The PDK used here is ASAP7 with modified .lib files: the timing, capacitance and power values were changed, while the .lef, .gds and wire RC files are unchanged. All results below are for the modified .lib, and differ from what the original PDK gives.

### config.mk
export PLATFORM = asap7
export DESIGN_NAME = tt_um_perceptron_mac
export DESIGN_NICKNAME = d
export VERILOG_FILES = /design/src/rtl/tt_um_perceptron_mac.sv
export SDC_FILE = /design/constraint.sdc
export NUM_CORES = 1
export LEC_CHECK = 0
export ABC_AREA = 1
export BUFFER_PORTS_ARGS = -buffer_cell BUFx3_ASAP7_75t_R
export CAP_MARGIN = 0
export CORE_MARGIN = 1.2
export CORE_UTILIZATION = 46
export CORNER = TC
export CTS_CLUSTER_SIZE = 28
export DETAILED_ROUTE_END_ITERATION = 16
export PLACE_DENSITY = 0.66
export SLEW_MARGIN = 25
export SYNTH_ARGS = -nofsm -noshare
export SYNTH_HDL_FRONTEND = slang
export SYNTH_SLANG_ARGS = --single-unit
export TC_NLDM_LIB_FILES = /design/modified/asap7sc7p5t_AO_RVT_TT_nldm_211120.lib /design/modified/asap7sc7p5t_INVBUF_RVT_TT_nldm_220122.lib /design/modified/asap7sc7p5t_OA_RVT_TT_nldm_211120.lib /design/modified/asap7sc7p5t_SIMPLE_RVT_TT_nldm_211120.lib /design/modified/asap7sc7p5t_SEQ_RVT_TT_nldm_220123.lib
### constraint.sdc
# times in ps, capacitances in fF
create_clock -name clk -period 890 [get_ports clk]
set_input_delay 178 -clock clk [delete_from_list [all_inputs] [get_ports clk]]
set_output_delay 178 -clock clk [all_outputs]
set_load 5 [all_outputs]
### src/rtl/tt_um_perceptron_mac.sv
// Serial perceptron: shift-loaded signed weights and bias,
// one saturating multiply-accumulate per cycle, fire bit and clipped sum.
module tt_um_perceptron_mac #(
  parameter int N_IN     = 8,
  parameter int W_BITS   = 4,
  parameter int ACC_BITS = 8
) (
  input  logic       clk,
  input  logic       rst_n,
  input  logic       ena,
  input  logic [7:0] ui_in,
  input  logic [7:0] uio_in,
  output logic [7:0] uo_out,
  output logic [7:0] uio_out,
  output logic [7:0] uio_oe
);

  localparam int IW = (N_IN > 1) ? $clog2(N_IN) : 1;
  localparam int XW = ACC_BITS - W_BITS;

  localparam logic [IW-1:0] LAST = IW'(N_IN - 1);

  localparam logic [ACC_BITS-1:0] R_HI = ACC_BITS'(15);
  localparam logic [ACC_BITS-1:0] R_LO = ACC_BITS'(-16);

  localparam logic [ACC_BITS-1:0] A_MAX =
    {1'b0, {(ACC_BITS-1){1'b1}}};
  localparam logic [ACC_BITS-1:0] A_MIN =
    {1'b1, {(ACC_BITS-1){1'b0}}};

  typedef enum logic [1:0] {
    S_IDLE,
    S_ACCUM,
    S_DONE
  } state_t;

  state_t state;
  state_t state_nx;

  logic [W_BITS-1:0] data;
  logic              wr_w;
  logic              wr_b;
  logic              start;

  assign data  = uio_in[W_BITS-1:0];
  assign wr_w  = uio_in[4];
  assign wr_b  = uio_in[5];
  assign start = uio_in[6];

  logic [W_BITS-1:0]   w [N_IN];
  logic [W_BITS-1:0]   bias;
  logic [N_IN-1:0]     x;
  logic [ACC_BITS-1:0] acc;
  logic [IW-1:0]       idx;

  logic       y;
  logic       valid;
  logic [4:0] result;
  logic       busy;

  logic ld_w;
  logic ld_b;
  logic go;
  logic step;
  logic fin;

  logic [W_BITS-1:0]   w_sel;
  logic                x_sel;
  logic [ACC_BITS-1:0] term;
  logic [ACC_BITS:0]   sum;
  logic [ACC_BITS-1:0] acc_nx;
  logic [ACC_BITS-1:0] bias_ext;
  logic [4:0]          res_nx;
  logic                pos;

  // state register, advances only on enabled edges
  always_ff @(posedge clk or negedge rst_n) begin
    if (!rst_n) begin
      state <= S_IDLE;
    end else if (ena) begin
      state <= state_nx;
    end
  end

  // next state and per-cycle control strobes
  always_comb begin
    state_nx = state;
    ld_w     = 1'b0;
    ld_b     = 1'b0;
    go       = 1'b0;
    step     = 1'b0;
    fin      = 1'b0;
    unique case (state)
      S_IDLE: begin
        ld_w = wr_w;
        ld_b = wr_b;
        go   = start & ~wr_w & ~wr_b;
        if (go) begin
          state_nx = S_ACCUM;
        end
      end
      S_ACCUM: begin
        step = 1'b1;
        if (idx == LAST) begin
          state_nx = S_DONE;
        end
      end
      S_DONE: begin
        fin      = 1'b1;
        state_nx = S_IDLE;
      end
      default: begin
        state_nx = S_IDLE;
      end
    endcase
  end

  // saturating accumulate of the selected weight term
  always_comb begin
    w_sel    = w[idx];
    x_sel    = x[idx];
    term     = '0;
    bias_ext = {{XW{bias[W_BITS-1]}}, bias};
    if (x_sel) begin
      term = {{XW{w_sel[W_BITS-1]}}, w_sel};
    end
    sum = {acc[ACC_BITS-1], acc}
        + {term[ACC_BITS-1], term};
    acc_nx = sum[ACC_BITS-1:0];
    if (sum[ACC_BITS] != sum[ACC_BITS-1]) begin
      acc_nx = sum[ACC_BITS] ? A_MIN : A_MAX;
    end
  end

  // clip to signed 5 bits and decide firing
  always_comb begin
    res_nx = acc[4:0];
    pos    = ~acc[ACC_BITS-1] & (|acc);
    unique case (1'b1)
      ($signed(acc) > $signed(R_HI)): res_nx = 5'b01111;
      ($signed(acc) < $signed(R_LO)): res_nx = 5'b10000;
      default:                        res_nx = acc[4:0];
    endcase
  end

  // weight shift chain and bias, writable only while idle
  always_ff @(posedge clk or negedge rst_n) begin
    if (!rst_n) begin
      for (int i = 0; i < N_IN; i++) begin
        w[i] <= '0;
      end
      bias <= '0;
    end else if (ena) begin
      if (ld_w) begin
        for (int i = 0; i < N_IN - 1; i++) begin
          w[i] <= w[i+1];
        end
        w[N_IN-1] <= data;
      end
      if (ld_b) begin
        bias <= data;
      end
    end
  end

  // input latch, accumulator and term index
  always_ff @(posedge clk or negedge rst_n) begin
    if (!rst_n) begin
      x   <= '0;
      acc <= '0;
      idx <= '0;
    end else if (ena) begin
      unique case (1'b1)
        go: begin
          x   <= ui_in[N_IN-1:0];
          acc <= bias_ext;
          idx <= '0;
        end
        step: begin
          acc <= acc_nx;
          idx <= (idx == LAST) ? '0 : idx + 1'b1;
        end
        default: begin
        end
      endcase
    end
  end

  // result registers and single-cycle valid pulse
  always_ff @(posedge clk or negedge rst_n) begin
    if (!rst_n) begin
      y      <= 1'b0;
      valid  <= 1'b0;
      result <= '0;
    end else if (ena) begin
      valid <= fin;
      if (fin) begin
        y      <= pos;
        result <= res_nx;
      end
    end
  end

  assign busy    = (state != S_IDLE);
  assign uo_out  = {result, busy, valid, y};
  assign uio_out = 8'h00;
  assign uio_oe  = 8'h00;

  logic unused_ok;
  assign unused_ok = &{1'b0, ui_in, uio_in};

endmodule

### asap7_excerpts/config.mk
# Excerpt of asap7/config.mk
# The design's config.mk overrides what is set with ?=.
export DONT_USE_CELLS          = *x1p*_ASAP7* *xp*_ASAP7*
export DONT_USE_CELLS          += SDF* ICG*
export MIN_ROUTING_LAYER       ?= M2
export MIN_CLK_ROUTING_LAYER   ?= M4
export MAX_ROUTING_LAYER       ?= M7
### asap7_excerpts/tech.lef
# Excerpt of asap7/lef/asap7_tech_1x_201209.lef
LAYER M2
  TYPE ROUTING ;
  DIRECTION HORIZONTAL ;
  WIDTH 0.018 ;
  PITCH 0.045 0.036 ;
END M2
LAYER M3
  TYPE ROUTING ;
  DIRECTION VERTICAL ;
  PITCH 0.036 ;
  WIDTH 0.018 ;
END M3
LAYER M4
  TYPE ROUTING ;
  DIRECTION HORIZONTAL ;
  PITCH 0.048 ;
  WIDTH 0.024 ;
END M4
LAYER M5
  TYPE ROUTING ;
  DIRECTION VERTICAL ;
  PITCH 0.048 ;
  WIDTH 0.024 ;
END M5
LAYER M6
  TYPE ROUTING ;
  DIRECTION HORIZONTAL ;
  PITCH 0.064 ;
  WIDTH 0.032 ;
END M6
LAYER M7
  TYPE ROUTING ;
  DIRECTION VERTICAL ;
  PITCH 0.064 ;
  WIDTH 0.032 ;
  TYPE ROUTING ;
  DIRECTION VERTICAL ;
END M7
# Excerpt of asap7/lef/asap7sc7p5t_28_R_1x_220121a.lef
SITE asap7sc7p5t
  CLASS CORE ;
  SIZE 0.054 BY 0.270 ;
END asap7sc7p5t
### asap7_excerpts/setRC.tcl
# Excerpt of asap7/setRC.tcl
# kohm/um and fF/um, for estimates until the routed wires are extracted.
set_layer_rc -layer M2 -resistance 4.62311E-02 -capacitance 1.84542E-01
set_layer_rc -layer M3 -resistance 3.63251E-02 -capacitance 1.53955E-01
set_layer_rc -layer M4 -resistance 2.03083E-02 -capacitance 1.89434E-01
set_layer_rc -layer M5 -resistance 1.93005E-02 -capacitance 1.71593E-01
set_layer_rc -layer M6 -resistance 1.18619E-02 -capacitance 1.76146E-01
set_layer_rc -layer M7 -resistance 1.25311E-02 -capacitance 1.47030E-01
set_wire_rc -signal -resistance 3.23151E-02 -capacitance 1.73323E-01
set_wire_rc -clock -resistance 5.13971E-02 -capacitance 1.44549E-01
### asap7_excerpts/modified/cells.lib
/* Modified .lib (not the original ASAP7 values) */
/* An excerpt, not the whole library; the values are the modified ones that the flow read. Cells:
   for some kinds of gate, the type with the most instances after synthesis (run 1). It also covers
   part of the worst setup path after layout (run 1). Delay tables are given for some arcs of that
   path, cut to the rows and columns near its slews and loads. Where several tables fit an arc's
   edges, the slowest sets its delay; tables that set no delay on this path are left out. Further
   tables are examples, with their first few index points only. Units and nominal conditions, the
   same in each file, are given once. Other cells, attributes and tables are omitted. */
/* /design/modified/asap7sc7p5t_AO_RVT_TT_nldm_211120.lib (modified) */
library (asap7sc7p5t_AO_RVT_TT_nldm_211120) {
  delay_model : table_lookup;
  capacitive_load_unit (1,ff);
  leakage_power_unit : "1pW";
  time_unit : "1ps";
  voltage_unit : "1V";
  input_threshold_pct_fall : 50;
  input_threshold_pct_rise : 50;
  nom_voltage : 0.7;
  output_threshold_pct_fall : 50;
  output_threshold_pct_rise : 50;
  slew_lower_threshold_pct_fall : 10;
  slew_lower_threshold_pct_rise : 10;
  slew_upper_threshold_pct_fall : 90;
  slew_upper_threshold_pct_rise : 90;
  lu_table_template (delay_template_7x7_x1) {
    variable_1 : input_net_transition;
    variable_2 : total_output_net_capacitance;
  }
  power_lut_template (power_template_7x7_x1) {
    variable_1 : input_transition_time;
    variable_2 : total_output_net_capacitance;
  }
  cell (AO21x1_ASAP7_75t_R) {
    area : 0.08748;
    leakage_power () {
      value : 48.5332;
    }
    pin (Y) {
      direction : output;
      function : "(A1 * A2) + (B)";
      internal_power () {
        related_pin : "B";
        when : "(!A1 * !A2)";
        rise_power (power_template_7x7_x1) {
          index_1 ("5, 10, 20");
          index_2 ("0.72, 1.44");
          values ( \
            "0.0929862, 0.0967159", \
            "0.089159, 0.092678", \
            "0.0854091, 0.0883749" \
          );
        }
      }
    }
    pin (A1) {
      direction : input;
      capacitance : 0.600507;
    }
    pin (A2) {
      direction : input;
      capacitance : 0.615622;
    }
    pin (B) {
      direction : input;
      capacitance : 0.616396;
    }
  }
  cell (AOI21x1_ASAP7_75t_R) {
    area : 0.11664;
    pin (Y) {
      direction : output;
      function : "(!A1 * !B) + (!A2 * !B)";
      timing () {
        related_pin : "A2";
        timing_sense : negative_unate;
        timing_type : combinational;
        cell_rise (delay_template_7x7_x1) {
          index_1 ("10, 20");
          index_2 ("0.72, 1.44");
          values ( \
            "15.2284, 18.9802", \
            "18.4924, 22.4923" \
          );
        }
      }
    }
    pin (A1) {
      direction : input;
      capacitance : 1.20152;
    }
    pin (A2) {
      direction : input;
      capacitance : 1.04035;
    }
    pin (B) {
      direction : input;
      capacitance : 1.22512;
    }
  }
}
/* /design/modified/asap7sc7p5t_INVBUF_RVT_TT_nldm_220122.lib (modified) */
library (asap7sc7p5t_INVBUF_RVT_TT_nldm_211120) {
  lu_table_template (delay_template_7x7_x1) {
    variable_1 : input_net_transition;
    variable_2 : total_output_net_capacitance;
  }
  cell (BUFx2_ASAP7_75t_R) {
    area : 0.0729;
    leakage_power () {
      value : 81.8556;
    }
    pin (Y) {
      direction : output;
      function : "A";
    }
    pin (A) {
      direction : input;
      capacitance : 0.603735;
    }
  }
  cell (BUFx3_ASAP7_75t_R) {
    area : 0.08748;
    pin (Y) {
      direction : output;
      function : "A";
      timing () {
        related_pin : "A";
        timing_sense : positive_unate;
        timing_type : combinational;
        cell_fall (delay_template_7x7_x1) {
          index_1 ("20, 40, 80");
          index_2 ("5.76, 11.52, 23.04");
          values ( \
            "41.3997, 51.0246, 69.7995", \
            "50.9385, 60.8506, 79.4485", \
            "64.2218, 74.473, 93.2533" \
          );
        }
      }
    }
    pin (A) {
      direction : input;
      capacitance : 0.711437;
    }
  }
  cell (INVx1_ASAP7_75t_R) {
    area : 0.04374;
    leakage_power () {
      value : 35.8112;
    }
    pin (Y) {
      direction : output;
      function : "!A";
      timing () {
        related_pin : "A";
        timing_sense : negative_unate;
        timing_type : combinational;
        cell_rise (delay_template_7x7_x1) {
          index_1 ("20, 40, 80");
          index_2 ("0.72, 1.44");
          values ( \
            "12.7525, 16.7955", \
            "17.2589, 22.7685", \
            "23.1922, 30.9356" \
          );
        }
      }
    }
    pin (A) {
      direction : input;
      capacitance : 0.905095;
    }
  }
}
/* /design/modified/asap7sc7p5t_OA_RVT_TT_nldm_211120.lib (modified) */
library (asap7sc7p5t_OA_RVT_TT_nldm_211120) {
  lu_table_template (delay_template_7x7_x1) {
    variable_1 : input_net_transition;
    variable_2 : total_output_net_capacitance;
  }
  cell (OA21x2_ASAP7_75t_R) {
    area : 0.10206;
    leakage_power () {
      value : 71.1288;
    }
    pin (Y) {
      direction : output;
      function : "(A1 * B) + (A2 * B)";
      timing () {
        related_pin : "A1";
        timing_sense : positive_unate;
        timing_type : combinational;
        cell_rise (delay_template_7x7_x1) {
          index_1 ("5, 10, 20");
          index_2 ("1.44, 2.88, 5.76");
          values ( \
            "28.8178, 33.8564, 42.6017", \
            "30.8957, 35.9309, 44.6653", \
            "35.4183, 40.3771, 49.1268" \
          );
        }
      }
    }
    pin (A1) {
      direction : input;
      capacitance : 0.771011;
    }
    pin (A2) {
      direction : input;
      capacitance : 0.812998;
    }
    pin (B) {
      direction : input;
      capacitance : 0.795989;
    }
  }
}
/* /design/modified/asap7sc7p5t_SIMPLE_RVT_TT_nldm_211120.lib (modified) */
library (asap7sc7p5t_SIMPLE_RVT_TT_nldm_211120) {
  lu_table_template (delay_template_7x7_x1) {
    variable_1 : input_net_transition;
    variable_2 : total_output_net_capacitance;
  }
  power_lut_template (power_template_7x7_x1) {
    variable_1 : input_transition_time;
    variable_2 : total_output_net_capacitance;
  }
  cell (AND2x2_ASAP7_75t_R) {
    area : 0.08748;
    leakage_power () {
      value : 73.3951;
    }
    pin (Y) {
      direction : output;
      function : "(A * B)";
      timing () {
        related_pin : "A";
        timing_sense : positive_unate;
        timing_type : combinational;
        cell_rise (delay_template_7x7_x1) {
          index_1 ("20, 40, 80");
          index_2 ("1.44, 2.88");
          values ( \
            "31.2873, 36.1488", \
            "36.4616, 41.4044", \
            "43.8954, 49.0498" \
          );
        }
      }
    }
    pin (A) {
      direction : input;
      capacitance : 0.531659;
    }
    pin (B) {
      direction : input;
      capacitance : 0.578954;
    }
  }
  cell (FAx1_ASAP7_75t_R) {
    area : 0.20412;
    leakage_power () {
      value : 93.3632;
    }
    pin (CON) {
      direction : output;
      function : "(!A * !B) + (!A * !CI) + (!B * !CI)";
      timing () {
        related_pin : "CI";
        timing_sense : negative_unate;
        timing_type : combinational;
        when : "(!A * B)";
        cell_rise (delay_template_7x7_x1) {
          index_1 ("20, 40, 80");
          index_2 ("1.44, 2.88, 5.76");
          values ( \
            "25.5049, 35.55, 55.6098", \
            "31.3138, 41.3637, 61.2968", \
            "41.0609, 52.9969, 73.1106" \
          );
        }
      }
    }
    pin (SN) {
      direction : output;
      function : "(A * B * !CI) + (A * !B * CI) + (!A * B * CI) + (!A * !B * !CI)";
    }
    pin (A) {
      direction : input;
      capacitance : 2.33851;
    }
    pin (B) {
      direction : input;
      capacitance : 2.55579;
    }
    pin (CI) {
      direction : input;
      capacitance : 1.91291;
    }
  }
  cell (NAND2x1_ASAP7_75t_R) {
    area : 0.08748;
    leakage_power () {
      value : 63.8648;
    }
    pin (Y) {
      direction : output;
      function : "(!A) + (!B)";
      internal_power () {
        related_pin : "B";
        rise_power (power_template_7x7_x1) {
          index_1 ("5, 10, 20");
          index_2 ("0.72, 1.44, 2.88");
          values ( \
            "0.1842, 0.191528, 0.197462", \
            "0.176954, 0.182695, 0.189335", \
            "0.169785, 0.174153, 0.18077" \
          );
        }
      }
    }
    pin (A) {
      direction : input;
      capacitance : 1.0892;
    }
    pin (B) {
      direction : input;
      capacitance : 1.08936;
    }
  }
  cell (NAND2x2_ASAP7_75t_R) {
    area : 0.1458;
    pin (Y) {
      direction : output;
      function : "(!A) + (!B)";
      timing () {
        related_pin : "B";
        timing_sense : negative_unate;
        timing_type : combinational;
        cell_fall (delay_template_7x7_x1) {
          index_1 ("40, 80");
          index_2 ("2.88, 5.76");
          values ( \
            "17.4076, 23.8048", \
            "21.9945, 30.7334" \
          );
        }
      }
    }
    pin (A) {
      direction : input;
      capacitance : 2.11425;
    }
    pin (B) {
      direction : input;
      capacitance : 2.24347;
    }
  }
  cell (NOR2x1_ASAP7_75t_R) {
    area : 0.08748;
    leakage_power () {
      value : 33.6457;
    }
    pin (Y) {
      direction : output;
      function : "(!A * !B)";
    }
    pin (A) {
      direction : input;
      capacitance : 1.48201;
    }
    pin (B) {
      direction : input;
      capacitance : 1.50543;
    }
  }
  cell (NOR2x2_ASAP7_75t_R) {
    area : 0.1458;
    pin (Y) {
      direction : output;
      function : "(!A * !B)";
      timing () {
        related_pin : "B";
        timing_sense : negative_unate;
        timing_type : combinational;
        cell_rise (delay_template_7x7_x1) {
          index_1 ("20, 40, 80");
          index_2 ("5.76, 11.52");
          values ( \
            "23.7486, 36.1416", \
            "30.4644, 43.2049", \
            "39.969, 56.7253" \
          );
        }
      }
    }
    pin (A) {
      direction : input;
      capacitance : 2.85757;
    }
    pin (B) {
      direction : input;
      capacitance : 3.03523;
    }
  }
  cell (OR2x2_ASAP7_75t_R) {
    area : 0.08748;
    pin (Y) {
      direction : output;
      function : "(A) + (B)";
      timing () {
        related_pin : "A";
        timing_sense : positive_unate;
        timing_type : combinational;
        cell_fall (delay_template_7x7_x1) {
          index_1 ("40, 80");
          index_2 ("1.44, 2.88, 5.76");
          values ( \
            "31.2786, 34.664, 40.2979", \
            "37.953, 41.5386, 47.3383" \
          );
        }
      }
    }
    pin (A) {
      direction : input;
      capacitance : 0.633396;
    }
    pin (B) {
      direction : input;
      capacitance : 0.650955;
    }
  }
  cell (OR3x1_ASAP7_75t_R) {
    area : 0.08748;
    leakage_power () {
      value : 52.3568;
    }
    pin (Y) {
      direction : output;
      function : "(A) + (B) + (C)";
    }
    pin (A) {
      direction : input;
      capacitance : 0.739386;
    }
    pin (B) {
      direction : input;
      capacitance : 0.691328;
    }
    pin (C) {
      direction : input;
      capacitance : 0.691685;
    }
  }
  cell (TIEHIx1_ASAP7_75t_R) {
    area : 0.04374;
    leakage_power () {
      value : 0.508563;
    }
    pin (H) {
      direction : output;
      function : "1";
    }
  }
  cell (XOR2x2_ASAP7_75t_R) {
    area : 0.16038;
    leakage_power () {
      value : 141.184;
    }
    pin (Y) {
      direction : output;
      function : "(A * !B) + (!A * B)";
      timing () {
        related_pin : "A";
        timing_sense : negative_unate;
        timing_type : combinational;
        when : "B";
        cell_rise (delay_template_7x7_x1) {
          index_1 ("40, 80");
          index_2 ("5.76, 11.52");
          values ( \
            "59.9098, 73.4725", \
            "68.4025, 81.9492" \
          );
        }
      }
    }
    pin (A) {
      direction : input;
      capacitance : 0.948462;
    }
    pin (B) {
      direction : input;
      capacitance : 1.00119;
    }
  }
}
/* /design/modified/asap7sc7p5t_SEQ_RVT_TT_nldm_220123.lib (modified) */
library (asap7sc7p5t_SEQ_RVT_TT_nldm_220123) {
  lu_table_template (delay_template_7x7) {
    variable_1 : input_net_transition;
    variable_2 : total_output_net_capacitance;
  }
  power_lut_template (passive_power_template_7x1) {
    variable_1 : input_transition_time;
  }
  cell (DFFASRHQNx1_ASAP7_75t_R) {
    area : 0.37908;
    leakage_power () {
      value : 213.531;
    }
    pin (QN) {
      direction : output;
      function : "IQN";
      timing () {
        related_pin : "CLK";
        timing_sense : non_unate;
        timing_type : rising_edge;
        cell_fall (delay_template_7x7) {
          index_1 ("10, 20, 40, 80");
          index_2 ("2.88, 5.76, 11.52");
          values ( \
            "79.9767, 95.5544, 120.633", \
            "83.8752, 99.4557, 124.536", \
            "90.4497, 106.035, 131.133", \
            "99.9859, 115.575, 140.678" \
          );
        }
      }
    }
    pin (CLK) {
      direction : input;
      capacitance : 0.583253;
      internal_power () {
        when : "(!D * !RESETN * !SETN * !QN)";
        rise_power (passive_power_template_7x1) {
          index_1 ("5, 10, 20");
          values ( \
            "0.38984, 0.385598, 0.378473" \
          );
        }
      }
    }
    pin (D) {
      direction : input;
      capacitance : 0.707716;
    }
    pin (RESETN) {
      direction : input;
      capacitance : 0.932135;
    }
    pin (SETN) {
      direction : input;
      capacitance : 1.36011;
    }
    ff (IQN,IQNN) {
      clear : "!SETN";
      clocked_on : "CLK";
      next_state : "!D";
      preset : "!RESETN";
    }
  }
}
The following results are with the modified .lib, not the original.
The excerpt's cells in the synthesized netlist (run 1)
{ "synth_cell_usage": {"columns": ["lib_cell", "n", "area_um2"], "rows": [
  ["NAND2x1", 100, 8.748],
  ["DFFASRHQNx1", 64, 24.261],
  ["INVx1", 51, 2.231],
  ["AO21x1", 42, 3.674],
  ["NOR2x1", 36, 3.149],
  ["BUFx2", 29, 2.114],
  ["OA21x2", 19, 1.939],
  ["AOI21x1", 11, 1.283],
  ["OR3x1", 11, 0.962],
  ["NAND2x2", 10, 1.458],
  ["AND2x2", 6, 0.525],
  ["OR2x2", 5, 0.437],
  ["XOR2x2", 4, 0.642],
  ["BUFx3", 3, 0.262],
  ["FAx1", 2, 0.408],
  ["NOR2x2", 2, 0.292],
  ["TIEHIx1", 1, 0.044],
  ["other types (19)", 56, 8.179],
  ["all cells", 452, 60.609]
]} }

Cell delays on the worst setup path of the routed design (run 1)
Loads are pin plus wire capacitance. Wire resistance can move a delay away from a plain table lookup.
{ "layout_launch": {"path_kind": "flip-flop to flip-flop", "launch_clk_at_ps": 97.9} }
{ "layout_arcs": {"columns": ["lib_cell", "pins", "edge_in_out", "wire_delay_in_ps", "input_slew_ps", "fanout", "load_fF", "arc_delay_ps"], "rows": [
  ["DFFASRHQNx1", "CLK -> QN", "rise -> fall", 0.0, 34.8, 4, 6.75, 108.3],
  ["BUFx3", "A -> Y", "fall -> fall", 0.5, 75.3, 7, 8.93, 67.4],
  ["OR2x2", "A -> Y", "fall -> fall", 1.9, 41.8, 1, 1.06, 30.7],
  ["NAND2x1", "A -> Y", "fall -> rise", 0.0, 10.3, 1, 1.60, 16.2],
  ["NAND2x1", "B -> Y", "rise -> fall", 0.3, 21.3, 2, 2.60, 17.4],
  ["NAND3x1", "A -> Y", "fall -> rise", 0.2, 29.7, 1, 2.31, 25.3],
  ["NAND2x2", "B -> Y", "rise -> fall", 0.2, 51.4, 2, 4.48, 22.2],
  ["NOR2x2", "B -> Y", "fall -> rise", 0.9, 28.9, 6, 9.44, 34.1],
  ["INVx3", "A -> Y", "rise -> fall", 1.6, 54.3, 3, 3.75, 19.7],
  ["NAND2x2", "B -> Y", "fall -> rise", 0.3, 23.1, 4, 6.61, 25.8],
  ["NAND2x1", "B -> Y", "rise -> fall", 0.8, 49.9, 2, 2.55, 23.7],
  ["INVx1", "A -> Y", "fall -> rise", 0.1, 28.9, 2, 1.23, 18.0],
  ["AND2x2", "A -> Y", "rise -> rise", 0.1, 20.4, 2, 1.48, 31.5],
  ["AND3x1", "A -> Y", "rise -> rise", 0.0, 17.0, 1, 1.17, 37.1],
  ["AOI211x1", "B -> Y", "rise -> fall", 0.2, 22.7, 1, 2.19, 25.0],
  ["FAx1", "CI -> CON", "fall -> rise", 0.3, 59.2, 3, 3.21, 49.2],
  ["FAx1", "CON -> SN", "rise -> fall", 0.0, 70.4, 2, 2.20, 29.8],
  ["XOR2x2", "A -> Y", "fall -> rise", 0.1, 61.4, 6, 8.60, 70.5],
  ["INVx1", "A -> Y", "rise -> fall", 0.8, 52.2, 2, 1.65, 22.8],
  ["OR3x1", "C -> Y", "fall -> fall", 0.1, 25.8, 1, 0.93, 32.6],
  ["AO21x1", "A1 -> Y", "fall -> fall", 0.1, 13.2, 1, 1.34, 32.5],
  ["AOI21x1", "A2 -> Y", "fall -> rise", 0.1, 20.0, 1, 0.75, 18.6]
]} }
{ "layout_path_end": {"arrival_ps": 865.1, "required_time_ps": 965.1, "slack_ps": 100.0} }

The following results are with the modified .lib, not the original.
==> results of run 1 <==
==> cell usage after synthesis <==
master / count / area share (%)
AND2x2: 6 / 0.87
AND3x1: 3 / 0.43
AND4x1: 1 / 0.17
AO21x1: 42 / 6.1
AO221x1: 1 / 0.24
AO22x1: 6 / 1.3
AO32x1: 1 / 0.19
AOI211x1: 1 / 0.29
AOI21x1: 11 / 2.1
AOI22x1: 2 / 0.48
BUFx12f: 2 / 0.87
BUFx2: 29 / 3.5
BUFx3: 3 / 0.43
BUFx4f: 1 / 0.19
BUFx6f: 2 / 0.48
DFFASRHQNx1: 64 / 40
FAx1: 2 / 0.67
INVx1: 51 / 3.7
INVx2: 2 / 0.19
INVx3: 1 / 0.12
INVx4: 1 / 0.14
NAND2x1: 100 / 14
NAND2x2: 10 / 2.4
NAND3x1: 24 / 6.4
NAND3x2: 2 / 0.96
NOR2x1: 36 / 5.2
NOR2x2: 2 / 0.48
OA21x2: 19 / 3.2
OAI21x1: 3 / 0.58
OAI22x1: 1 / 0.24
OR2x2: 5 / 0.72
OR3x1: 11 / 1.6
OR5x1: 1 / 0.19
TIEHIx1: 1 / 0.072
TIELOx1: 1 / 0.072
XOR2x2: 4 / 1.1
==> critical path, delay by kind of cell, from the launching register on <==
kind	cells	cell delay, ps
xor+xnor	1	71
buf+inv	4	128
flops	1	108
compound gates	3	76
simple gates	11	297
fa+ha+maj	1	79
==> power by group <==
part           internal [uW]  switching (uW)
sequential               170            34.2
clock                   21.9            35.7
combinational            112             186
total                    304             256
==> stage by stage <==
stage	setup slack, ps	area [sq um]	std cells
2_1_floorplan	187	64.0	530
5_1_grt	71.4	67.7	622
3_5_place_dp	107	66.3	607
6_report	100	67.7	622
4_1_cts	100	67.7	622
3_3_place_gp	111	65.8	605
==> final cells by class <==
type	count	area (sq um)	share of cell area, %
clock buffers	11	1.11	1.64
multi-input cells	294	30.4	45.0
well taps	82	2.39	3.53
clock inverters	4	0.248	0.366
repair buffers	32	3.21	4.74
flip-flops and latches	64	24.3	35.9
inverters	55	2.51	3.71
tie cells	80	3.50	5.17
==> registers in the layout, indices dropped and copies added (netlist names) <==
register  count
y             1
result        5
state         2
x             8
valid         1
bias          4
w            32
acc           8
idx           3
==> worst paths after layout <==
check	end	slack [ps]	cells after the start
setup / recovery	acc[3]	100	20
hold / removal	result[4]	73	1
setup reg to reg	acc[3]	100	20
hold reg to reg	result[4]	73	1
max in group asynchronous	result[1]	634	3
min in group asynchronous	w[14]	85	1
==> logic make-up (layout without fill, tap and decap cells) <==
| kind of cell | after synthesis | after routing |
|---|---|---|
| simple gates | 201 | 201 |
| other cells | 2 | 80 |
| xor+xnor | 4 | 4 |
| fa+ha+maj | 2 | 2 |
| compound gates | 87 | 87 |
| buf+inv | 92 | 102 |
| flops | 64 | 64 |
==> per-layer routing <==
metal	global-route usage [%]	wire length [microns]	part of all wire, %
M3	13.4	496	49
M4	1.84	66	6.5
M6	0	0	0
M2	15.7	413	41
M5	2.07	34	3.4
M7	0	0	0
==> flow_metrics.env, run 1 <==
export IMPL_cpPeakStageDelay_ps=108
export IMPL_hpwlAfterDp_microns=754
export IMPL_layout_common_cells="NAND2x1, DFFASRHQNx1, TIEHIx1"
export IMPL_synthCells=452
export IMPL_synth_simple_area_share_pct=33.8
export IMPL_synth_comb_area_leader="simple AND/OR/NAND/NOR gates"
export IMPL_grt_first_pass_wirelength_mm=1.70
export IMPL_clkTransAtPathRegs_ps=35
export IMPL_tightest_slew_ps=197
export IMPL_die_y_microns=13.9
export IMPL_critPathKind="flip-flop to flip-flop"
export IMPL_totalPowerFinal_uw=560
export IMPL_crit_path_start_kind="flip-flop"
export IMPL_diodes=0
export IMPL_path_cells="BUFx3 > OR2x2 > NAND2x1 > NAND2x1 > NAND3x1 > NAND2x2 > NOR2x2 > INVx3 > NAND2x2 > NAND2x1 > INVx1 > AND2x2 > AND3x1 > AOI211x1 > FAx1 > XOR2x2 > INVx1 > OR3x1 > AO21x1 > AOI21x1"
export IMPL_wl_per_cell_microns=1.62
export IMPL_cts_tree="done"
export IMPL_syn_avg_cell_area_sq_um=0.134
export IMPL_cp_end_kind="flip-flop"
export IMPL_post_route_min_period_ps=790
export IMPL_cpMaxStageDelayCell="DFFASRHQNx1"
export IMPL_initial_core_util_pct=48.1
export IMPL_critPathMaxFanout=7
export IMPL_post_route_period_util_pct=88.8
export IMPL_syn_area_sq_um=60.6
export IMPL_totalNegativeSetupSlack_ps=0
export IMPL_skew_ps=6.87
export IMPL_grt_max_degree=54
export IMPL_cts_sinks=64
export IMPL_relSlewSlack_pct=38.3
export IMPL_clk_latency_ps=99
export IMPL_fin_util_pct=53.6
export IMPL_grt_overflow_total=0
export IMPL_globalplace_congestion=0.539
export IMPL_ir_worst_vdd_uv=2900
export IMPL_tritoncts_num_buffers=9
export IMPL_drv_cap=0
export IMPL_worstHoldStart="result[4]"
export IMPL_core_area_sq_um=126
export IMPL_die_w_microns=13.9
export IMPL_yosys_register_bits=64
export IMPL_via_per_inst=6.04
export IMPL_critPathArrivalTime_ps=865
export IMPL_rsz0062_at_grt="no"
export IMPL_vias=3754
export IMPL_io_buffers=25
export IMPL_outcome="complete, no violations"
export IMPL_drtIter0Drc=57
export IMPL_finalHoldViolations=0
export IMPL_postCtsSetupBuffers=0
export IMPL_die_area_sq_um=193
export IMPL_worstHoldPathType="flip-flop to flip-flop"
export IMPL_ant_nets=0
export IMPL_wl_mm=1.01
export IMPL_timing_critical_path_from="idx[0]"
export IMPL_final_common_cell="NAND2x1"
export IMPL_ios=43
export IMPL_whs_ps=73.1
export IMPL_maxSlewViolCount=0
export IMPL_fmax_ghz=1.27
export IMPL_drt_pass1_iterations=3
export IMPL_finalSetupViolations=0
export IMPL_drive_gt1_share_pct=18.3
export IMPL_ctsRootBufferMaster="BUFx4"
export IMPL_drc=0
export IMPL_area_growth_pct=11.6
export IMPL_r2r_start="idx[0]"
export IMPL_yosysWarnings=1
export IMPL_yosys_cell_types_count=36
export IMPL_grt_pass1_vias=3550
export IMPL_leakage_uw=0.0252
export IMPL_nNetsFinal=557
export IMPL_crit_top_cell="NAND2x1"
export IMPL_clk_path_buf_depth=2
export IMPL_cts_resized=0
export IMPL_synth_seq_area_share_pct=40.0
export IMPL_nFillCells=711
export IMPL_cp_required_ps=965
export IMPL_rows=41
export IMPL_htree_levels=3
export IMPL_synth_adder_area_share_pct=0.674
export IMPL_synthXorXnorAreaFrac_pct=1.06
export IMPL_powerDensity_nw_per_um2=8270
export IMPL_synth_compound_area_share_pct=14.7
export IMPL_cts_hold_buf=0
export IMPL_grt_use_total_pct=6.75
Note: power is estimated with default switching activity, not from simulation.
==> inputs of run 2 (changes only) <==
Settings changed: PLACE_DENSITY 0.66 to unset, PLACE_DENSITY_LB_ADDON set to 0.08.
The following results are with the modified .lib, not the original.
==> flow_metrics.env, run 2 (synthesis results as in run 1) <==
export IMPL_maxSlewViolCount=0
export IMPL_rsz0062_at_grt="no"
export IMPL_gr_max_usage_layer="M2"
export IMPL_hpwlAfterDp_microns=746
export IMPL_nNetsFinal=555
export IMPL_ir_worst_vdd_uv=2780
export IMPL_grt_pass1_vias=3562
export IMPL_cp_required_ps=969
export IMPL_layout_common_cells="NAND2x1, DFFASRHQNx1, TIEHIx1"
export IMPL_fmax_ghz=1.26
export IMPL_grt_util_m4_pct=2.70
export IMPL_nFillCells=728
export IMPL_die_w_microns=13.9
export IMPL_via_per_inst=6.20
export IMPL_drv_cap=0
export IMPL_critPathArrivalTime_ps=873
export IMPL_cts_hold_buf=0
export IMPL_drt_pass1_iterations=2
export IMPL_tritoncts_num_buffers=9
export IMPL_area_growth_pct=11.0
export IMPL_wl_m2_microns=438
export IMPL_drive_gt1_share_pct=18.2
export IMPL_largest_register="w"
export IMPL_clk_latency_ps=102
export IMPL_htree_levels=3
export IMPL_wl_m3_microns=495
export IMPL_core_area_sq_um=126
export IMPL_post_route_period_util_pct=89.2
export IMPL_use_m2_pct=16.7
export IMPL_totalPowerFinal_uw=562
export IMPL_critPathKind="flip-flop to flip-flop"
export IMPL_io_buffers=25
export IMPL_clk_path_buf_depth=2
export IMPL_initial_core_util_pct=48.1
export IMPL_die_area_sq_um=193
export IMPL_powerDensity_nw_per_um2=8350
export IMPL_wl_per_cell_microns=1.67
export IMPL_cts_tree="done"
export IMPL_multi_input_area_sq_um=30.4
export IMPL_ctsRootBufferMaster="BUFx4"
export IMPL_ios=43
export IMPL_cts_resized=0
export IMPL_crit_path_start_kind="flip-flop"
export IMPL_post_route_min_period_ps=794
export IMPL_regArea_sq_um=24.3
export IMPL_outcome="complete, no violations"
export IMPL_drtIter0Drc=55
export IMPL_worstHoldPathType="flip-flop to flip-flop"
export IMPL_wl_mm=1.04
export IMPL_clkTransAtPathRegs_ps=36
export IMPL_drc=0
export IMPL_largest_reg_flops=32
export IMPL_diodes=0
export IMPL_grt_max_degree=65
export IMPL_grt_use_total_pct=7.02
export IMPL_die_y_microns=13.9
export IMPL_leakage_uw=0.0248
export IMPL_vias=3849
export IMPL_m3_usage_pct=13.1
export IMPL_grt_overflow_total=0
export IMPL_finalHoldViolations=0
export IMPL_skew_ps=7.13
export IMPL_wl_m4_microns=72
export IMPL_critPathMaxFanout=8
export IMPL_relSlewSlack_pct=32.8
export IMPL_reg_top3="w (32), acc (8), x (8)"
export IMPL_globalplace_congestion=0.535
export IMPL_cts_sinks=64
export IMPL_tightest_slew_ps=215
export IMPL_ant_nets=0
export IMPL_fin_util_pct=53.3
export IMPL_postCtsSetupBuffers=0
export IMPL_grt_first_pass_wirelength_mm=1.74
export IMPL_final_common_cell="NAND2x1"
export IMPL_rows=41
export IMPL_cp_end_kind="flip-flop"
export IMPL_totalNegativeSetupSlack_ps=0
export IMPL_finalSetupViolations=0
## run 2: cell count changes in the layout (fill, tap and decap cells not counted), sizes merged
cell | before | now
INV | 59 | 58
## run 2: final timing paths
path / slack (ps) / from / cells past startpoint / end
setup / recovery: 96 / idx[1] / 18 / acc[3]
hold / removal: 72 / result[4] / 1 / result[4]
setup reg to reg: 96 / idx[1] / 18 / acc[3]
hold reg to reg: 72 / result[4] / 1 / result[4]
max in group asynchronous: 616 / rst_n / 2 / y
min in group asynchronous: 91 / rst_n / 1 / w[18]
## run 2: area by class of cell
type,instances,area share (%)
clock inverters,3,0.282
multi-input cells,294,45.3
repair buffers,30,3.99
well taps,82,3.55
inverters,55,3.73
flip-flops and latches,64,36.1
tie cells,80,5.20
clock buffers,13,1.93
## run 2: critical path: stages, from the launching register on
cell         delay, ps
DFFASRHQNx1        126
BUFx3               79
OR3x1               38
NAND3x1             21
NAND2x1             24
NOR2x2              36
INVx3               19
NAND2x2             25
NAND2x1             24
INVx1               18
AND2x2              32
AND3x1              37
AOI211x1            24
FAx1                82
XOR2x2              70
INVx1               24
OR3x1               33
AO21x1              32
AOI21x1             19
## run 2: report_power, final
part           internal (uW)  switching (uW)
logic                    111             185
clock network           24.3            36.1
registers                170            34.3
## run 2: metal layers
metal | share of wire, % | vias to the layer above
M3 | 48 | 138
M5 | 2.9 | 0
M2 | 42 | 2189
M1 | - | 1489
M6 | 0 | 0
M7 | 0 | -
M4 | 6.9 | 33
## run 2: through the flow
step | cell area, sq um | setup WS, ps | hold slack (ps) | std cells
2_1_floorplan | 64.0 | 187 | 71.9 | 530
3_3_place_gp | 65.8 | 107 | 74.1 | 605
3_5_place_dp | 65.8 | 103 | 74.4 | 605
4_1_cts | 67.3 | 96.0 | 72.6 | 621
5_1_grt | 67.3 | 69.7 | 74.3 | 621
6_report | 67.3 | 96.1 | 72.2 | 621
